--- src/rtl/weight_preloader_pkg.sv ---
// rtl/weight_preloader_pkg.sv - shared state encoding and address widths for the weight preloader
package weight_preloader_pkg;

  localparam int ROW_W_DEF = 7;
  localparam int COL_W_DEF = 7;
  localparam int ADDR_W    = ROW_W_DEF + COL_W_DEF;

  typedef enum logic [2:0] {
    ST_IDLE,
    ST_LOAD,
    ST_FIRE,
    ST_DRAIN,
    ST_DONE
  } state_e;

endpackage

--- src/rtl/weight_preloader_if.sv ---
// rtl/weight_preloader_if.sv - weight stream in and mesh preload port out
interface weight_preloader_if #(
  parameter int DW = 8,
  parameter int AW = weight_preloader_pkg::ADDR_W
);

  logic                 s_valid;
  logic                 s_ready;
  logic signed [DW-1:0] s_data;
  logic                 preload_valid;
  logic [AW-1:0]        preload_addr;
  logic signed [DW-1:0] preload_data;

  modport master (
    output s_valid, s_data,
    input  s_ready, preload_valid, preload_addr, preload_data
  );

  modport slave (
    input  s_valid, s_data,
    output s_ready, preload_valid, preload_addr, preload_data
  );

endinterface

--- src/rtl/weight_preloader_rc_counter.sv ---
// rtl/weight_preloader_rc_counter.sv - row-major row/column index counter with wrap
module rc_counter #(
  parameter int ROWS  = 40,
  parameter int COLS  = 40,
  parameter int ROW_W = 7,
  parameter int COL_W = 7
) (
  input  logic             clk,
  input  logic             rst_n,
  input  logic             clr,
  input  logic             inc,
  output logic [ROW_W-1:0] row,
  output logic [COL_W-1:0] col,
  output logic             last
);

  logic [ROW_W-1:0] row_q, row_d;
  logic [COL_W-1:0] col_q, col_d;

  always_comb begin
    row_d = row_q;
    col_d = col_q;
    if (clr) begin
      row_d = '0;
      col_d = '0;
    end else if (inc) begin
      if (col_q == COL_W'(COLS - 1)) begin
        col_d = '0;
        // Wrapping the row too keeps indices in range after the final beat.
        row_d = (row_q == ROW_W'(ROWS - 1)) ? '0 : row_q + 1'b1;
      end else begin
        col_d = col_q + 1'b1;
      end
    end
  end

  always_ff @(posedge clk or negedge rst_n) begin
    if (!rst_n) begin
      row_q <= '0;
      col_q <= '0;
    end else begin
      row_q <= row_d;
      col_q <= col_d;
    end
  end

  assign row  = row_q;
  assign col  = col_q;
  assign last = (row_q == ROW_W'(ROWS - 1)) && (col_q == COL_W'(COLS - 1));

endmodule

--- src/rtl/weight_preloader.sv ---
// rtl/weight_preloader.sv - streams a row-major weight matrix into a mesh, then kicks and drains it
module weight_preloader
  import weight_preloader_pkg::*;
#(
  parameter int DW        = 8,
  parameter int ROWS      = 40,
  parameter int COLS      = 40,
  parameter int ROW_W     = ROW_W_DEF,
  parameter int COL_W     = COL_W_DEF,
  parameter int DRAIN_CYC = ROWS + COLS + 5
) (
  input  logic                 clk,
  input  logic                 rst_n,
  input  logic                 go,
  input  logic [COLS*DW-1:0]   x_in,
  weight_preloader_if.slave    s_if,
  output logic                 start,
  output logic [COLS*DW-1:0]   x_vector_flat,
  output logic                 busy,
  output logic                 done
);

  localparam int CNT_W = $clog2(DRAIN_CYC + 1);
  localparam logic [CNT_W-1:0] CNT_LAST = CNT_W'(DRAIN_CYC - 1);

  state_e                     state_q, state_d;
  logic                       pv_q, pv_d;
  logic [ROW_W+COL_W-1:0]     pa_q, pa_d;
  logic signed [DW-1:0]       pd_q, pd_d;
  logic                       start_q, start_d;
  logic                       done_q, done_d;
  logic [COLS*DW-1:0]         x_q, x_d;
  logic [CNT_W-1:0]           cnt_q, cnt_d;
  logic                       rc_clr, rc_inc, rc_last;
  logic [ROW_W-1:0]           row;
  logic [COL_W-1:0]           col;
  logic                       accept;

  rc_counter #(
    .ROWS  (ROWS),
    .COLS  (COLS),
    .ROW_W (ROW_W),
    .COL_W (COL_W)
  ) u_rc (
    .clk   (clk),
    .rst_n (rst_n),
    .clr   (rc_clr),
    .inc   (rc_inc),
    .row   (row),
    .col   (col),
    .last  (rc_last)
  );

  assign accept = (state_q == ST_LOAD) && s_if.s_valid;

  always_comb begin
    state_d = state_q;
    pv_d    = 1'b0;
    pa_d    = pa_q;
    pd_d    = pd_q;
    start_d = 1'b0;
    done_d  = 1'b0;
    x_d     = x_q;
    cnt_d   = cnt_q;
    rc_clr  = 1'b0;
    rc_inc  = 1'b0;
    case (state_q)
      ST_IDLE: begin
        if (go) begin
          x_d     = x_in;
          rc_clr  = 1'b1;
          state_d = ST_LOAD;
        end
      end
      ST_LOAD: begin
        if (accept) begin
          pv_d   = 1'b1;
          pa_d   = {row, col};
          pd_d   = s_if.s_data;
          rc_inc = 1'b1;
          if (rc_last) state_d = ST_FIRE;
        end
      end
      ST_FIRE: begin
        start_d = 1'b1;
        cnt_d   = '0;
        state_d = ST_DRAIN;
      end
      ST_DRAIN: begin
        // The start cycle is drain cycle 0, so DONE lands DRAIN_CYC cycles after start.
        if (cnt_q == CNT_LAST) begin
          done_d  = 1'b1;
          cnt_d   = '0;
          state_d = ST_DONE;
        end else begin
          cnt_d = cnt_q + 1'b1;
        end
      end
      ST_DONE: begin
        state_d = ST_IDLE;
      end
      default: begin
        state_d = ST_IDLE;
      end
    endcase
  end

  always_ff @(posedge clk or negedge rst_n) begin
    if (!rst_n) begin
      state_q <= ST_IDLE;
      pv_q    <= 1'b0;
      pa_q    <= '0;
      pd_q    <= '0;
      start_q <= 1'b0;
      done_q  <= 1'b0;
      x_q     <= '0;
      cnt_q   <= '0;
    end else begin
      state_q <= state_d;
      pv_q    <= pv_d;
      pa_q    <= pa_d;
      pd_q    <= pd_d;
      start_q <= start_d;
      done_q  <= done_d;
      x_q     <= x_d;
      cnt_q   <= cnt_d;
    end
  end

  assign s_if.s_ready       = (state_q == ST_LOAD);
  assign s_if.preload_valid = pv_q;
  assign s_if.preload_addr  = pa_q;
  assign s_if.preload_data  = pd_q;
  assign start              = start_q;
  assign done               = done_q;
  assign busy               = (state_q != ST_IDLE);
  assign x_vector_flat      = x_q;

endmodule

--- src/flat_wrapper.sv ---
// flat-port wrapper written by rule: the top's interface ports become plain ports
module weight_preloader_flat import weight_preloader_pkg::*;
#(
  parameter int DW        = 8,
  parameter int ROWS      = 40,
  parameter int COLS      = 40,
  parameter int ROW_W     = ROW_W_DEF,
  parameter int COL_W     = COL_W_DEF,
  parameter int DRAIN_CYC = ROWS + COLS + 5
)
  (clk, rst_n, go, x_in, start, x_vector_flat, busy, done, s_if_s_valid, s_if_s_data, s_if_s_ready, s_if_preload_valid, s_if_preload_addr, s_if_preload_data);
  weight_preloader_if #(.DW(DW), .AW((14))) s_if_i ();
  input  logic clk;
  input  logic rst_n;
  input  logic go;
  input  logic [COLS*DW-1:0] x_in;
  output logic start;
  output logic [COLS*DW-1:0] x_vector_flat;
  output logic busy;
  output logic done;
  input wire logic [$bits(s_if_i.s_valid)-1:0] s_if_s_valid;
  input wire logic [$bits(s_if_i.s_data)-1:0] s_if_s_data;
  output wire logic [$bits(s_if_i.s_ready)-1:0] s_if_s_ready;
  output wire logic [$bits(s_if_i.preload_valid)-1:0] s_if_preload_valid;
  output wire logic [$bits(s_if_i.preload_addr)-1:0] s_if_preload_addr;
  output wire logic [$bits(s_if_i.preload_data)-1:0] s_if_preload_data;
  assign s_if_i.s_valid = s_if_s_valid;
  assign s_if_i.s_data = s_if_s_data;
  assign s_if_s_ready = s_if_i.s_ready;
  assign s_if_preload_valid = s_if_i.preload_valid;
  assign s_if_preload_addr = s_if_i.preload_addr;
  assign s_if_preload_data = s_if_i.preload_data;
  weight_preloader #(.DW(DW), .ROWS(ROWS), .COLS(COLS), .ROW_W(ROW_W), .COL_W(COL_W), .DRAIN_CYC(DRAIN_CYC)) u_core (.clk(clk), .rst_n(rst_n), .go(go), .x_in(x_in), .s_if(s_if_i), .start(start), .x_vector_flat(x_vector_flat), .busy(busy), .done(done));
endmodule
--- config.mk ---
export PLATFORM = ihp-sg13g2
export DESIGN_NAME = weight_preloader_flat
export DESIGN_NICKNAME = d
export VERILOG_FILES = /design/src/rtl/weight_preloader_pkg.sv /design/src/rtl/weight_preloader_if.sv /design/src/rtl/weight_preloader_rc_counter.sv /design/src/rtl/weight_preloader.sv /design/src/flat_wrapper.sv
export SDC_FILE = /design/constraint.sdc
export NUM_CORES = 1
export LEC_CHECK = 0
export CAP_MARGIN = 20
export CORE_AREA = 20 20 261 204
export CTS_CLUSTER_DIAMETER = 150
export DETAILED_ROUTE_END_ITERATION = 10
export DIE_AREA = 0 0 281 224
export DONT_BUFFER_PORTS = 1
export GPL_TIMING_DRIVEN = 0
export PLACE_DENSITY = 0.81
export SYNTH_ARGS = -nofsm -noshare
export SYNTH_HDL_FRONTEND = slang
export SYNTH_SLANG_ARGS = --single-unit
--- constraint.sdc ---
create_clock -name clk -period 1.47 [get_ports clk]
set_input_delay 0.147 -clock clk [delete_from_list [all_inputs] [get_ports clk]]
set_output_delay 0.147 -clock clk [all_outputs]
set_load 0.005 [all_outputs]
* Word level (Yosys, flattened, before mapping)
Cells that the tools add are included.
Storage, ports and cells: output and inout bits 347, ROM bits 0, bits in writable memories 0, memories 0, bits in latches 0, register bits after elaboration 369, bits of input ports 332
Operators by class: order comparisons 0, div/mod/pow operators 0, eq/ne operators 10, $mul 0, shifts and indexed selects 0, bitwise gates (word level) 0, reductions and logical operators 11, mux-type cells 21, add/sub/neg operators 3
Operator list (count):
- 7-bit two-way mux | 8
- 7-bit by 1-bit adder with 7-bit output (second input constant) | 3
- 7-bit by 6-bit == test with 1-bit output (second input constant) | 2
- 7-bit case mux with 2 select lines | 1
- 3-bit two-way mux | 4
- 3-bit case mux with 4 select lines | 1
- 7-bit == test (second input constant) | 1
- 1-bit two-way mux | 7
- 3-bit by 2-bit == test with 1-bit output (second input constant) | 2
- 2-bit by 1-bit inequality test with 1-bit output (second input constant) | 3
- 2-bit AND reduction | 3
- 2-bit nonzero test | 3
- 4-bit AND reduction | 1
- 3-bit by 1-bit == test with 1-bit output (second input constant) | 1
- 3-bit zero test | 1
- 3-bit nonzero test | 1
- 1-bit logical AND | 2
- 2-bit inequality test (second input constant) | 1

* Longest topological paths before layout
Gate-level depths: netlist (run 1).
depth in word-level cells 6, mapped depth 7, mapped depth without buffers 5

* Hierarchy
From an unflattened synthesis (run 1), not the netlist that was laid out.
Second synthesis, totals: cell total of the unflattened synthesis 889, area total of the unflattened synthesis 27297.6 sq um
Modules (own cells, without submodules):
- weight_preloader | area an instance 25931.4 sq um, times used 1, cells an instance 810
- rc_counter | area an instance 1366.2 sq um, times used 1, cells an instance 79

* Least setup slack after synthesis (run 1)
Ideal clock, no wire load.
kind register to register, from register u_core.u_rc.col_q[3], in the netlist u_core.u_rc.col[3], to register u_core.u_rc.row_q[5], in the netlist u_core.u_rc.row[5], path buffers 1, period minus slack after synthesis 1.097 ns, setup time 0.121 ns, data arrival time 0.976 ns, path slack 0.373 ns, stages on the path, launching flop included 7, cells stage by stage dfrbpq_1 > buf_8 > nand2b_1 > nor4_2 > nand3_1 > and3_1 > or3_1
Between the ends: longest elaborated chain between the ends 3
RTL lines:
- start: declaration | RTL line weight_preloader_rc_counter.sv:18 | logic [COL_W-1:0] col_q, col_d;
- start signal: assignment | RTL line weight_preloader_rc_counter.sv:43 | col_q <= col_d;
- 7-bit by 6-bit == test with 1-bit output | RTL line weight_preloader_rc_counter.sv:27 | if (col_q == COL_W'(COLS - 1)) begin
- 2-bit nonzero test (no source line)
- 2-bit AND reduction (no source line)
- end signal: assignment | RTL line weight_preloader_rc_counter.sv:42 | row_q <= row_d;
- end: declaration | RTL line weight_preloader_rc_counter.sv:17 | logic [ROW_W-1:0] row_q, row_d;
No other way between the ends. A chain may end at the register's enable or synchronous reset.

* Final worst setup path (run 1)
from register u_core.state_q[1], to register u_core.x_q[215], in the netlist u_core.x_vector_flat[215]
Between the ends: longest elaborated chain between the ends 2
RTL lines:
- start: declaration | RTL line weight_preloader.sv:26 | state_e state_q, state_d;
- start signal: assignment | RTL line weight_preloader.sv:119 | state_q <= state_d;
- 3-bit zero test | RTL line weight_preloader.sv:67 | case (state_q)
- 2-bit AND reduction (no source line)
- end signal: assignment | RTL line weight_preloader.sv:116 | x_q <= '0;
- end signal: assignment | RTL line weight_preloader.sv:125 | x_q <= x_d;
- end: declaration | RTL line weight_preloader.sv:32 | logic [COLS*DW-1:0] x_q, x_d;
No other way between the ends.

==> impl_results.md, run 1 <==
* Status: finished with violations
* Violated checks: hold timing
* Area of the core at 42,700 sq um
* DRC Markers at 0
* Multiplexer share of the synthesized area at 23.9%
* FF-to-FF End: u_core.x_vector_flat[215]
* Filler cells at 1,070
* Top layer in use: Metal5
* WL Metal2 at 44.3 mm
* Synth-to-Final Area Change at 32.5%
* Synth cell types at 27
* Metal4 wire length at 3.40 mm
* CTS tree: built
* Synthesized Nets at 1,215
* Die Ht at 224 microns
* # placed instances at 926
* Total negative setup slack at 0 ns
* Yosys top cell area share at 69.1%
* Tcrit/Tclk final at 97.3%
* Compound-Gate Fraction of Synth Area at 0.811%
* Max Cap Violations at 0
* Clock Skew at 0.00753 ns
* Largest net degree at the start of global routing at 370
* Register area share after synthesis at 69.1%
* TritonCTS Buffers at 56
* Tap Count at 0
* Worst-path clk slew at 0.03 ns
* Gr usage total at 14.4%
* Max-fanout violation count at 0
* Die ar. at 62,900 sq um
* Clk buf depth at 3
* Chip Width at 281 microns
* Top Ports at 679
* Post-layout util at 81.1%
* Setup crit start kind: flip-flop
* Vias in the first global route at 9,386
* Total Power at 22.5 mW
* WP data arrival at 1.62 ns
* FMAX at 699 MHz
* Synth top area cells: dfrbpq_1 (69%), mux2_1 (24%), buf_4 (1.8%)
* Starting Density at 61.2%
* Post-synthesis register bit count at 369
* WL final at 83.3 mm
* Root Buffer: buf_8
* Layout cell share with drive strength beyond 1 at 10.7%
* CP max FO at 8
* Cell Pwr Density at 650 nW/um^2
* Post-synthesis xor/xnor area fraction at 0.499%
* Top cell type by total area after synthesis: dfrbpq_1
* Kind of critical path: reg -> reg
* Fin crit period at 1.43 ns
* Post-synthesis simple-gate area fraction at 2.90%
* Hold Crit Class: in -> async
* Max-slew violations at 0
* Initial antenna violation count at 1
* Worst R2R Start: u_core.state_q[1]
* Port Buffers at 0
* Fin nets at 1,647
* Placer Congestion at 0.706
* Routed Antenna Nets at 0
* Maximum vdd drop at 6.28 mV
* Metal3 wire length at 35.5 mm
* Setup-failing EPs final at 0
* Clock Latency Late Sink at 0.31 ns
* Largest family of logic cells by synthesized area: multiplexers
* Worst slew pin tran at 0.495 ns
* 1st-iter DRT viols at 923
* First-pass GRT wire length at 98.8 mm
* Endpoints failing hold at 29
* Routed vias at 10,300
* R2R Setup Slk at 0.04 ns
* Synth warn at 1
* Most common cell after layout, fill and taps aside: dfrbpq_1
* Hpwl dp at 48.0 mm
* LEAKAGE at 923 nW
* Syn_area_per_cell at 29.6 sq um
* H-Tree Depth at 3
* Router iterations before antenna repair at 5
* Crit. End Element: flip-flop
* CP required at 1.66 ns
* Rel. slew slack at 80.3%
* RSZ-0062 raised after global routing: true
* Wire per inst at 63.2 microns
* Syn Inst Count at 883
* Most frequent cells in the layout: dfrbpq_1 (369), mux2_1 (344), dlygate4sd3_1 (328)
* Worst r2r path cells at 10
* Cell Count, Final, Fillers Out at 1,317
* Mapped cell area at 26,200 sq um
* Worst Hold Slack at -0.0258 ns
* Post-DR vias/cell at 7.83
* Remaining global-route overflow at 0
* Sink Count at 369
* Floorplan row count at 47
==> power breakdown <==
part           switching (mW)  internal [mW]
clock network            3.08           5.28
logic                   0.141          0.471
registers                   0           13.6
total                    3.22           19.3
==> cell type report <==
class	count	area (sq um)	area share, %
repair buffers	374	6030	17.4
diodes	1	5.44	0.0157
clock inverters	1	5.44	0.0157
clock buffers	58	2430	7.02
plain buffers	53	709	2.05
flip-flops and latches	369	18100	52.2
multi-input cells	453	7350	21.2
inverters	8	43.5	0.126
==> synthesized netlist by cell type (all sizes together) <==
| cell | number |
|---|---|
| and3 | 3 |
| nand4 | 5 |
| nor2 | 19 |
| o21ai | 6 |
| mux2 | 344 |
| xor2 | 7 |
| nand2b | 6 |
| xnor2 | 2 |
| or3 | 1 |
| buf | 53 |
| nand3 | 9 |
| nor4 | 6 |
| dfrbpq | 369 |
| inv | 8 |
| and4 | 3 |
| nand2 | 10 |
| a21oi | 7 |
| a22oi | 4 |
| and2 | 5 |
| a21o | 4 |
| nand3b | 1 |
| nor3 | 11 |
==> registers in the layout, summed over array words and instances (netlist names), 3 cells and up <==
name and cells:
u_core.x_vector_flat 320, u_core.s_if.preload_addr 14, u_core.u_rc.row 7, u_core.u_rc.col 7, u_core.cnt_q 7, u_core.s_if.preload_data 8
u_core.state_q 3
==> cells by family after synthesis <==
| family | Yosys count |
|---|---|
| and+or+nand+nor | 79 |
| AOI/OAI and AO/OA | 21 |
| muxes | 344 |
| DFF | 369 |
| xor gates and xnor gates | 9 |
| buffers and inverters | 61 |
==> how the worst max path moves through the flow <==
stage | slack (ns) | startpoint | endpoint | cells after the start
floorplan | 0.37 | u_core.u_rc.col[3] | u_core.u_rc.row[5] | 6
global placement | 0.17 | u_core.state_q[0] | u_core.s_if.preload_data[1] | 6
detailed placement | -0.63 | u_core.state_q[0] | u_core.s_if.preload_data[1] | 9
CTS | 0.004 | u_core.state_q[0] | u_core.s_if.preload_addr[11] | 9
global route | -0.02 | u_core.state_q[1] | u_core.x_vector_flat[215] | 10
finish | 0.04 | u_core.state_q[1] | u_core.x_vector_flat[215] | 10
==> per-stage QoR <==
stage | area (sq um) | setup WS, ns
after floorplan | 26200 | 0.373
after global placement | 26200 | 0.165
after detailed placement | 26500 | -0.631
after CTS | 32400 | 0.00353
after global routing | 34700 | -0.0227
final | 34700 | 0.0401
==> worst max-delay path, cell delays in order (launching register included) <==
cell	delay (ns)
dfrbpq_1	0.17
buf_4	0.11
nor3_2	0.06
nand2_1	0.05
buf_4	0.10
buf_8	0.10
buf_4	0.11
buf_4	0.13
buf_4	0.12
buf_4	0.13
mux2_1	0.21
==> layer usage <==
metal   global-route usage (%)  up-vias
Metal1                       -     4294
Metal2                    37.2     5538
Metal3                    22.1      473
Metal4                   0.109        7
Metal5                       0        -
==> repair_timing <==
action	4_1_cts	5_1_grt
gates resized for setup	57	22
endpoints found under the setup margin	319	192
pin swaps	1	2
setup buffers	1	2
hold endpoints to repair	328	130
hold buffers	198	130
Power figures use the tool's default switching activity.
==> run 2, diff against run 1 <==
--- a/config.mk
+++ b/config.mk
@@ -12,6 +12,7 @@
 export DIE_AREA = 0 0 281 224
 export DONT_BUFFER_PORTS = 1
 export GPL_TIMING_DRIVEN = 0
+export HOLD_SLACK_MARGIN = 0.08
 export PLACE_DENSITY = 0.81
 export SYNTH_ARGS = -nofsm -noshare
 export SYNTH_HDL_FRONTEND = slang
==> run 2 against run 1 <==
Effect of this change:
- the flow finishes with violations (hold timing, fanout limit)
- highest routed layer unchanged
- sequential cell count is the same
- count of clock-buffer cells in the layout is the same
- via count shrank 0.27%
- largest cell class unchanged
- global-route usage is the same
- combinational power grew 0.8%
- total power shrank 0.18%
- utilization grew 0.076 points
- clock skew shrank 0.0022 ns
- final cell count grew 0.15%
- critical path depth is the same
==> impl_results.md, run 2 (synthesis gave the netlist of run 1 again) <==
* Status: finished with violations
* Violated checks: hold timing, fanout limit
* Setup crit start kind: flip-flop
* Cell Count, Final, Fillers Out at 1,319
* Remaining global-route overflow at 0
* Tap Count at 0
* Starting Density at 61.2%
* Floorplan row count at 47
* LEAKAGE at 927 nW
* Crit. End Element: flip-flop
* Rel. slew slack at 66.9%
* 1st-iter DRT viols at 813
* FF-to-FF End: u_core.x_vector_flat[215]
* Router iterations before antenna repair at 5
* Area of the core at 42,700 sq um
* Worst setup endpoint: u_core.x_vector_flat[215]
* Fin crit period at 1.46 ns
* # placed instances at 926
* CP max FO at 8
* Clock Latency Late Sink at 0.31 ns
* Die ar. at 62,900 sq um
* Cell Pwr Density at 648 nW/um^2
* Vias in the first global route at 9,386
* Chip Width at 281 microns
* Worst slew pin tran at 0.829 ns
* Hold Crit Class: in -> async
* Routed vias at 10,300
* Sink Count at 369
* Post-DR vias/cell at 7.80
* DRC Markers at 0
* Max-slew violations at 0
* Placer Congestion at 0.706
* Top Ports at 679
* CTS tree: built
* R2R Setup Slk at 0.006 ns
* Wire per inst at 62.1 microns
* Max Cap Violations at 0
* WL final at 81.9 mm
* Worst r2r path cells at 10
* Maximum vdd drop at 6.28 mV
* Worst R2R Start: u_core.state_q[1]
* Worst Hold Slack at -0.00286 ns
* Clk buf depth at 3
* Max reg flops at 320
* Total Power at 22.5 mW
* Tcrit/Tclk final at 99.6%
* Die Ht at 224 microns
* Fin nets at 1,649
* CP required at 1.65 ns
* Hpwl dp at 48.0 mm
* Root Buffer: buf_8
* Setup-failing EPs final at 0
* Initial antenna violation count at 2
* Layout cell share with drive strength beyond 1 at 10.7%
* WP data arrival at 1.64 ns
* H-Tree Depth at 3
* FMAX at 683 MHz
* Gr usage total at 14.4%
* Clock Skew at 0.00538 ns
* Kind of critical path: reg -> reg
* RSZ-0062 raised after global routing: true
* Worst-path clk slew at 0.03 ns
* Endpoints failing hold at 1
* TritonCTS Buffers at 56
* Max-fanout violation count at 1
* Routed Antenna Nets at 0
* Most common cell after layout, fill and taps aside: dfrbpq_1
* Synth-to-Final Area Change at 32.6%
* Most frequent cells in the layout: dfrbpq_1 (369), mux2_1 (344), dlygate4sd3_1 (330)
* Port Buffers at 0
* CP Launch Point: u_core.state_q[1]
* First-pass GRT wire length at 98.8 mm
* Largest net degree at the start of global routing at 370
==> run 2: per-layer routing <==
metal / part of all wire, % / global-route usage [%] / routed length [microns]
Metal2: 54 / 37.2 / 44000
Metal3: 43 / 22.1 / 35200
Metal4: 3.3 / 0.109 / 2690
Metal5: 0.028 / 0 / 23
==> run 2: worst max-delay path: stages (launching register included) <==
cell and delay [ns]:
dfrbpq_1 0.17, buf_4 0.11, nor3_2 0.06, nand2_1 0.05, buf_4 0.10, buf_8 0.10, buf_4 0.11, buf_4 0.13
buf_4 0.12, buf_4 0.14, mux2_1 0.23
==> run 2: power breakdown <==
group / switching [mW] / internal, mW
Combinational: 0.143 / 0.474
Sequential: 0 / 13.6
Clock: 3.03 / 5.28
Total: 3.17 / 19.3
==> run 2: metrics by stage <==
step	TNS, ns	util (%)	instance area (sq um)	hold slack [ns]	worst slack [ns]
after floorplan	0	-	26200	0.244	0.373
after global placement	0	61.2	26200	0.279	0.165
after detailed placement	-118.59	62.0	26500	0.279	-0.631
after CTS	0	75.8	32400	-0.0623	0.00353
after global routing	-0.141	81.2	34700	0.111	-0.0560
final	0	81.2	34700	-0.00286	0.00602
==> run 2: what timing repair did <==
action	CTS	global route
gates resized for setup	57	22
setup endpoints to repair	319	192
pin swaps	1	2
hold buffers	198	132
endpoints found under the hold margin	347	142
setup buffers	1	2
==> run 2: worst min path at each step <==
stage | start | end | slack, ns | depth (start not counted)
after floorplan | rst_n | u_core.cnt_q[0] | 0.24 | 0
after global placement | s_if_s_data[0] | u_core.s_if.preload_data[0] | 0.28 | 1
after detailed placement | x_in[232] | u_core.x_vector_flat[232] | 0.28 | 1
after CTS | x_in[299] | u_core.x_vector_flat[299] | -0.06 | 1
after global routing | s_if_s_valid | u_core.u_rc.col[0] | 0.11 | 5
final | rst_n | u_core.x_vector_flat[297] | -0.003 | 0
==> run 2: layout make-up <==
cell class | count | area (sq um)
flip-flops and latches | 369 | 18100
repair buffers | 376 | 6070
inverters | 8 | 43.5
fillers | 1040 | 8030
clock buffers | 58 | 2430
diodes | 1 | 5.44
multi-input cells | 453 | 7350
clock inverters | 1 | 5.44
plain buffers | 53 | 709
==> run 3, diff against run 2 <==
--- a/config.mk
+++ b/config.mk
@@ -6,14 +6,15 @@
 export NUM_CORES = 1
 export LEC_CHECK = 0
 export CAP_MARGIN = 20
-export CORE_AREA = 20 20 261 204
+export CORE_AREA = 20 20 266 208
 export CTS_CLUSTER_DIAMETER = 150
 export DETAILED_ROUTE_END_ITERATION = 10
-export DIE_AREA = 0 0 281 224
+export DIE_AREA = 0 0 286 228
 export DONT_BUFFER_PORTS = 1
 export GPL_TIMING_DRIVEN = 0
 export HOLD_SLACK_MARGIN = 0.08
-export PLACE_DENSITY = 0.81
+export PLACE_DENSITY = 0.83
 export SYNTH_ARGS = -nofsm -noshare
 export SYNTH_HDL_FRONTEND = slang
+export SYNTH_HIERARCHICAL = 1
 export SYNTH_SLANG_ARGS = --single-unit
==> run 3 against run 2 <==
Effect of this change:
- the flow still finishes with violations (hold timing, fanout limit)
- critical path depth fell by 1
- sequential share of layout area decreased by 1.3 points
- fmax increased by 2.5%
- sequential cell count unchanged
- sequential power about the same
- utilization decreased by 3.0 points
==> impl_results.md, run 3 <==
* Routed vias at 10,300
* Crit. End Element: flip-flop
* CP required at 1.66 ns
* Most frequent cells in the layout: dfrbpq_1 (368), mux2_1 (344), dlygate4sd3_1 (331)
* Cell Pwr Density at 633 nW/um^2
* Clock Skew at 0.0120 ns
* Area of the core at 45,500 sq um
* Max Cap Violations at 0
* Max reg flops at 320
* Yosys top cell area share at 66.2%
* Max-slew violations at 0
* Hpwl dp at 47.5 mm
* GRT Max-Usage Layer: Metal2
* Slowest stage delay, CP at 0.19 ns
* Max-fanout violation count at 1
* Worst R2R Start: u_core/state_q[1]
* Routed Antenna Nets at 0
* Gr usage total at 13.5%
* Synth-to-Final Area Change at 30.4%
* Rel. slew slack at 81.6%
* Metal2 GRT Util at 35.5%
* Crit-path slowest cell: dfrbpq_2
* Worst Hold Slack at -0.00725 ns
* Floorplan row count at 49
* Worst slew pin tran at 0.460 ns
* CP max FO at 7
* First-pass GRT wire length at 95.7 mm
* Synth warn at 5
* Top-count cell post-synth: dfrbpq_1
* CP top delay family: simple AND/OR/NAND/NOR gates
* Metal4 wire length at 4.18 mm
* Most frequent cells after synthesis: dfrbpq_1 (369), mux2_1 (344), buf_16 (34), nand2_1 (18), nor2_1 (14)
* Syn_area_per_cell at 30.7 sq um
* Tcrit/Tclk final at 97.1%
* Grt Metal4 use at 0.180%
* CTS tree: built
* Largest net degree at the start of global routing at 370
* Router iterations before antenna repair at 4
* Syn Inst Count at 889
* H-Tree Depth at 3
* Clock Latency Late Sink at 0.32 ns
* Tap Count at 0
* LEAKAGE at 1070 nW
* Wire per inst at 60.7 microns
* DRC Markers at 0
* Most common cell after layout, fill and taps aside: dfrbpq_1
* Worst Path Buf+Inv at 4
* TritonCTS Buffers at 56
* Maximum vdd drop at 16.4 mV
* Violated checks: hold timing, fanout limit
* Setup crit start kind: flip-flop
* Vias in the first global route at 9,316
* Placer Congestion at 0.685
* FMAX at 700 MHz
* WL final at 80.7 mm
* Post-synth top flop: dfrbpq_1
* Top Ports at 679
* Synth top area cells: dfrbpq_1 (66%), mux2_1 (23%), buf_16 (5.6%)
* Chip Width at 286 microns
* WP data arrival at 1.62 ns
* Mapped cell area at 27,300 sq um
* Endpoints failing hold at 2
* Fin nets at 1,660
* Fin crit period at 1.43 ns
* Setup-failing EPs final at 0
* Layout cell share with drive strength beyond 1 at 10.5%
* Metal3 wire length at 32.4 mm
* Register area share after synthesis at 66.2%
* Status: finished with violations
* CP Launch Point: u_core/state_q[1]
* 1st-iter DRT viols at 917
* Clk buf depth at 3
* Synth cell types at 30
* Root Buffer: buf_8
* Remaining global-route overflow at 0
* Antenna Cells at 0
* Port Buffers at 0
* Top cell type by total area after synthesis: dfrbpq_1
* Metal3 usage at 20.1%
* Post-DR vias/cell at 7.74
* Worst-path clk slew at 0.03 ns
* Initial antenna violation count at 0
* Most used cell, CP: buf_8
* Post-synthesis register bit count at 369
* Synthesized Nets at 1,221
* Kind of critical path: reg -> reg
* WL Metal2 at 44.1 mm
* CP cell instances: buf_16, nor3_2, buf_8, and4_1, buf_8, nand3_1, buf_4, nor4_2, mux2_1
* Starting Density at 60.0%
* Total negative setup slack at 0 ns
* Die ar. at 65,200 sq um
* Post-layout util at 78.2%
* Die Ht at 228 microns
* Hold Crit Class: in -> async
* Sink Count at 369
run 3: changes by cell type in the layout (fill, tap and decap cells not counted), sizes merged, moves of 4 or more:
cell | previous run | this run
a21o | 4 | 0
a21oi | 7 | 12
nand2 | 10 | 18
nor2 | 19 | 15
nor2b | 0 | 5
o21ai | 6 | 12
run 3: final timing paths:
path	slack, ns	depth (start not counted)	endpoint
max	0.04	9	u_core/u_rc/row[6]
max reg2reg	0.04	9	u_core/u_rc/row[6]
min reg2reg	0.32	2	u_core/state_q[1]
min in group clk	0.22	4	u_core/s_if.preload_valid
max in group asynchronous	0.65	1	u_core/x_vector_flat[249]
min	-0.007	0	u_core/x_vector_flat[248]
run 3: area by class of cell:
cell class              count  area, sq um
plain buffers              48         1750
multi-input cells         462         7380
clock buffers              58         2430
repair buffers            383         5910
clock inverters             1         5.44
inverters                   8         43.5
fillers                  1227         9910
flip-flops and latches    369        18100
run 3: stage by stage:
step                      hold slack (ns)  area (sq um)  total power, mW  cells  worst slack (ns)
after floorplan                     0.244         27300             13.7    889            0.0148
after global placement              0.277         27300             13.7    889            -0.114
after detailed placement            0.277         27600             13.7    932            -0.518
after CTS                         -0.0588         33400             22.0   1195           0.00173
after global routing                0.196         35600             22.9   1329           -0.0356
final                            -0.00725         35600             22.6   1329            0.0423
run 3: what timing repair did:
item,4_1_cts,5_1_grt
hold buffers,200,131
resized for setup,30,11
endpoints found under the setup margin,242,70
pin swaps,1,2
setup buffers,5,3
hold endpoints to repair,336,146
run 3: kinds of logic after synthesis:
family	count (synthesis)	share of synthesized area (%)
flops	369	66.2
mux	344	22.9
simple gates	85	2.90
buf+inv	58	6.75
compound gates	25	0.837
xor+xnor	8	0.425
run 3: per-layer routing:
layer | share of wire [%] | vias to the layer above
Metal4 | 5.2 | 2
Metal2 | 55 | 5461
Metal3 | 40 | 495
Metal5 | 0.021 | -
Metal1 | - | 4323
run 3: report_power, final:
group	internal [mW]	total (mW)	switching, mW
clock	5.28	8.37	3.09
combinational	0.474	0.615	0.140
sequential	13.6	13.6	0
total	19.3	22.6	3.23
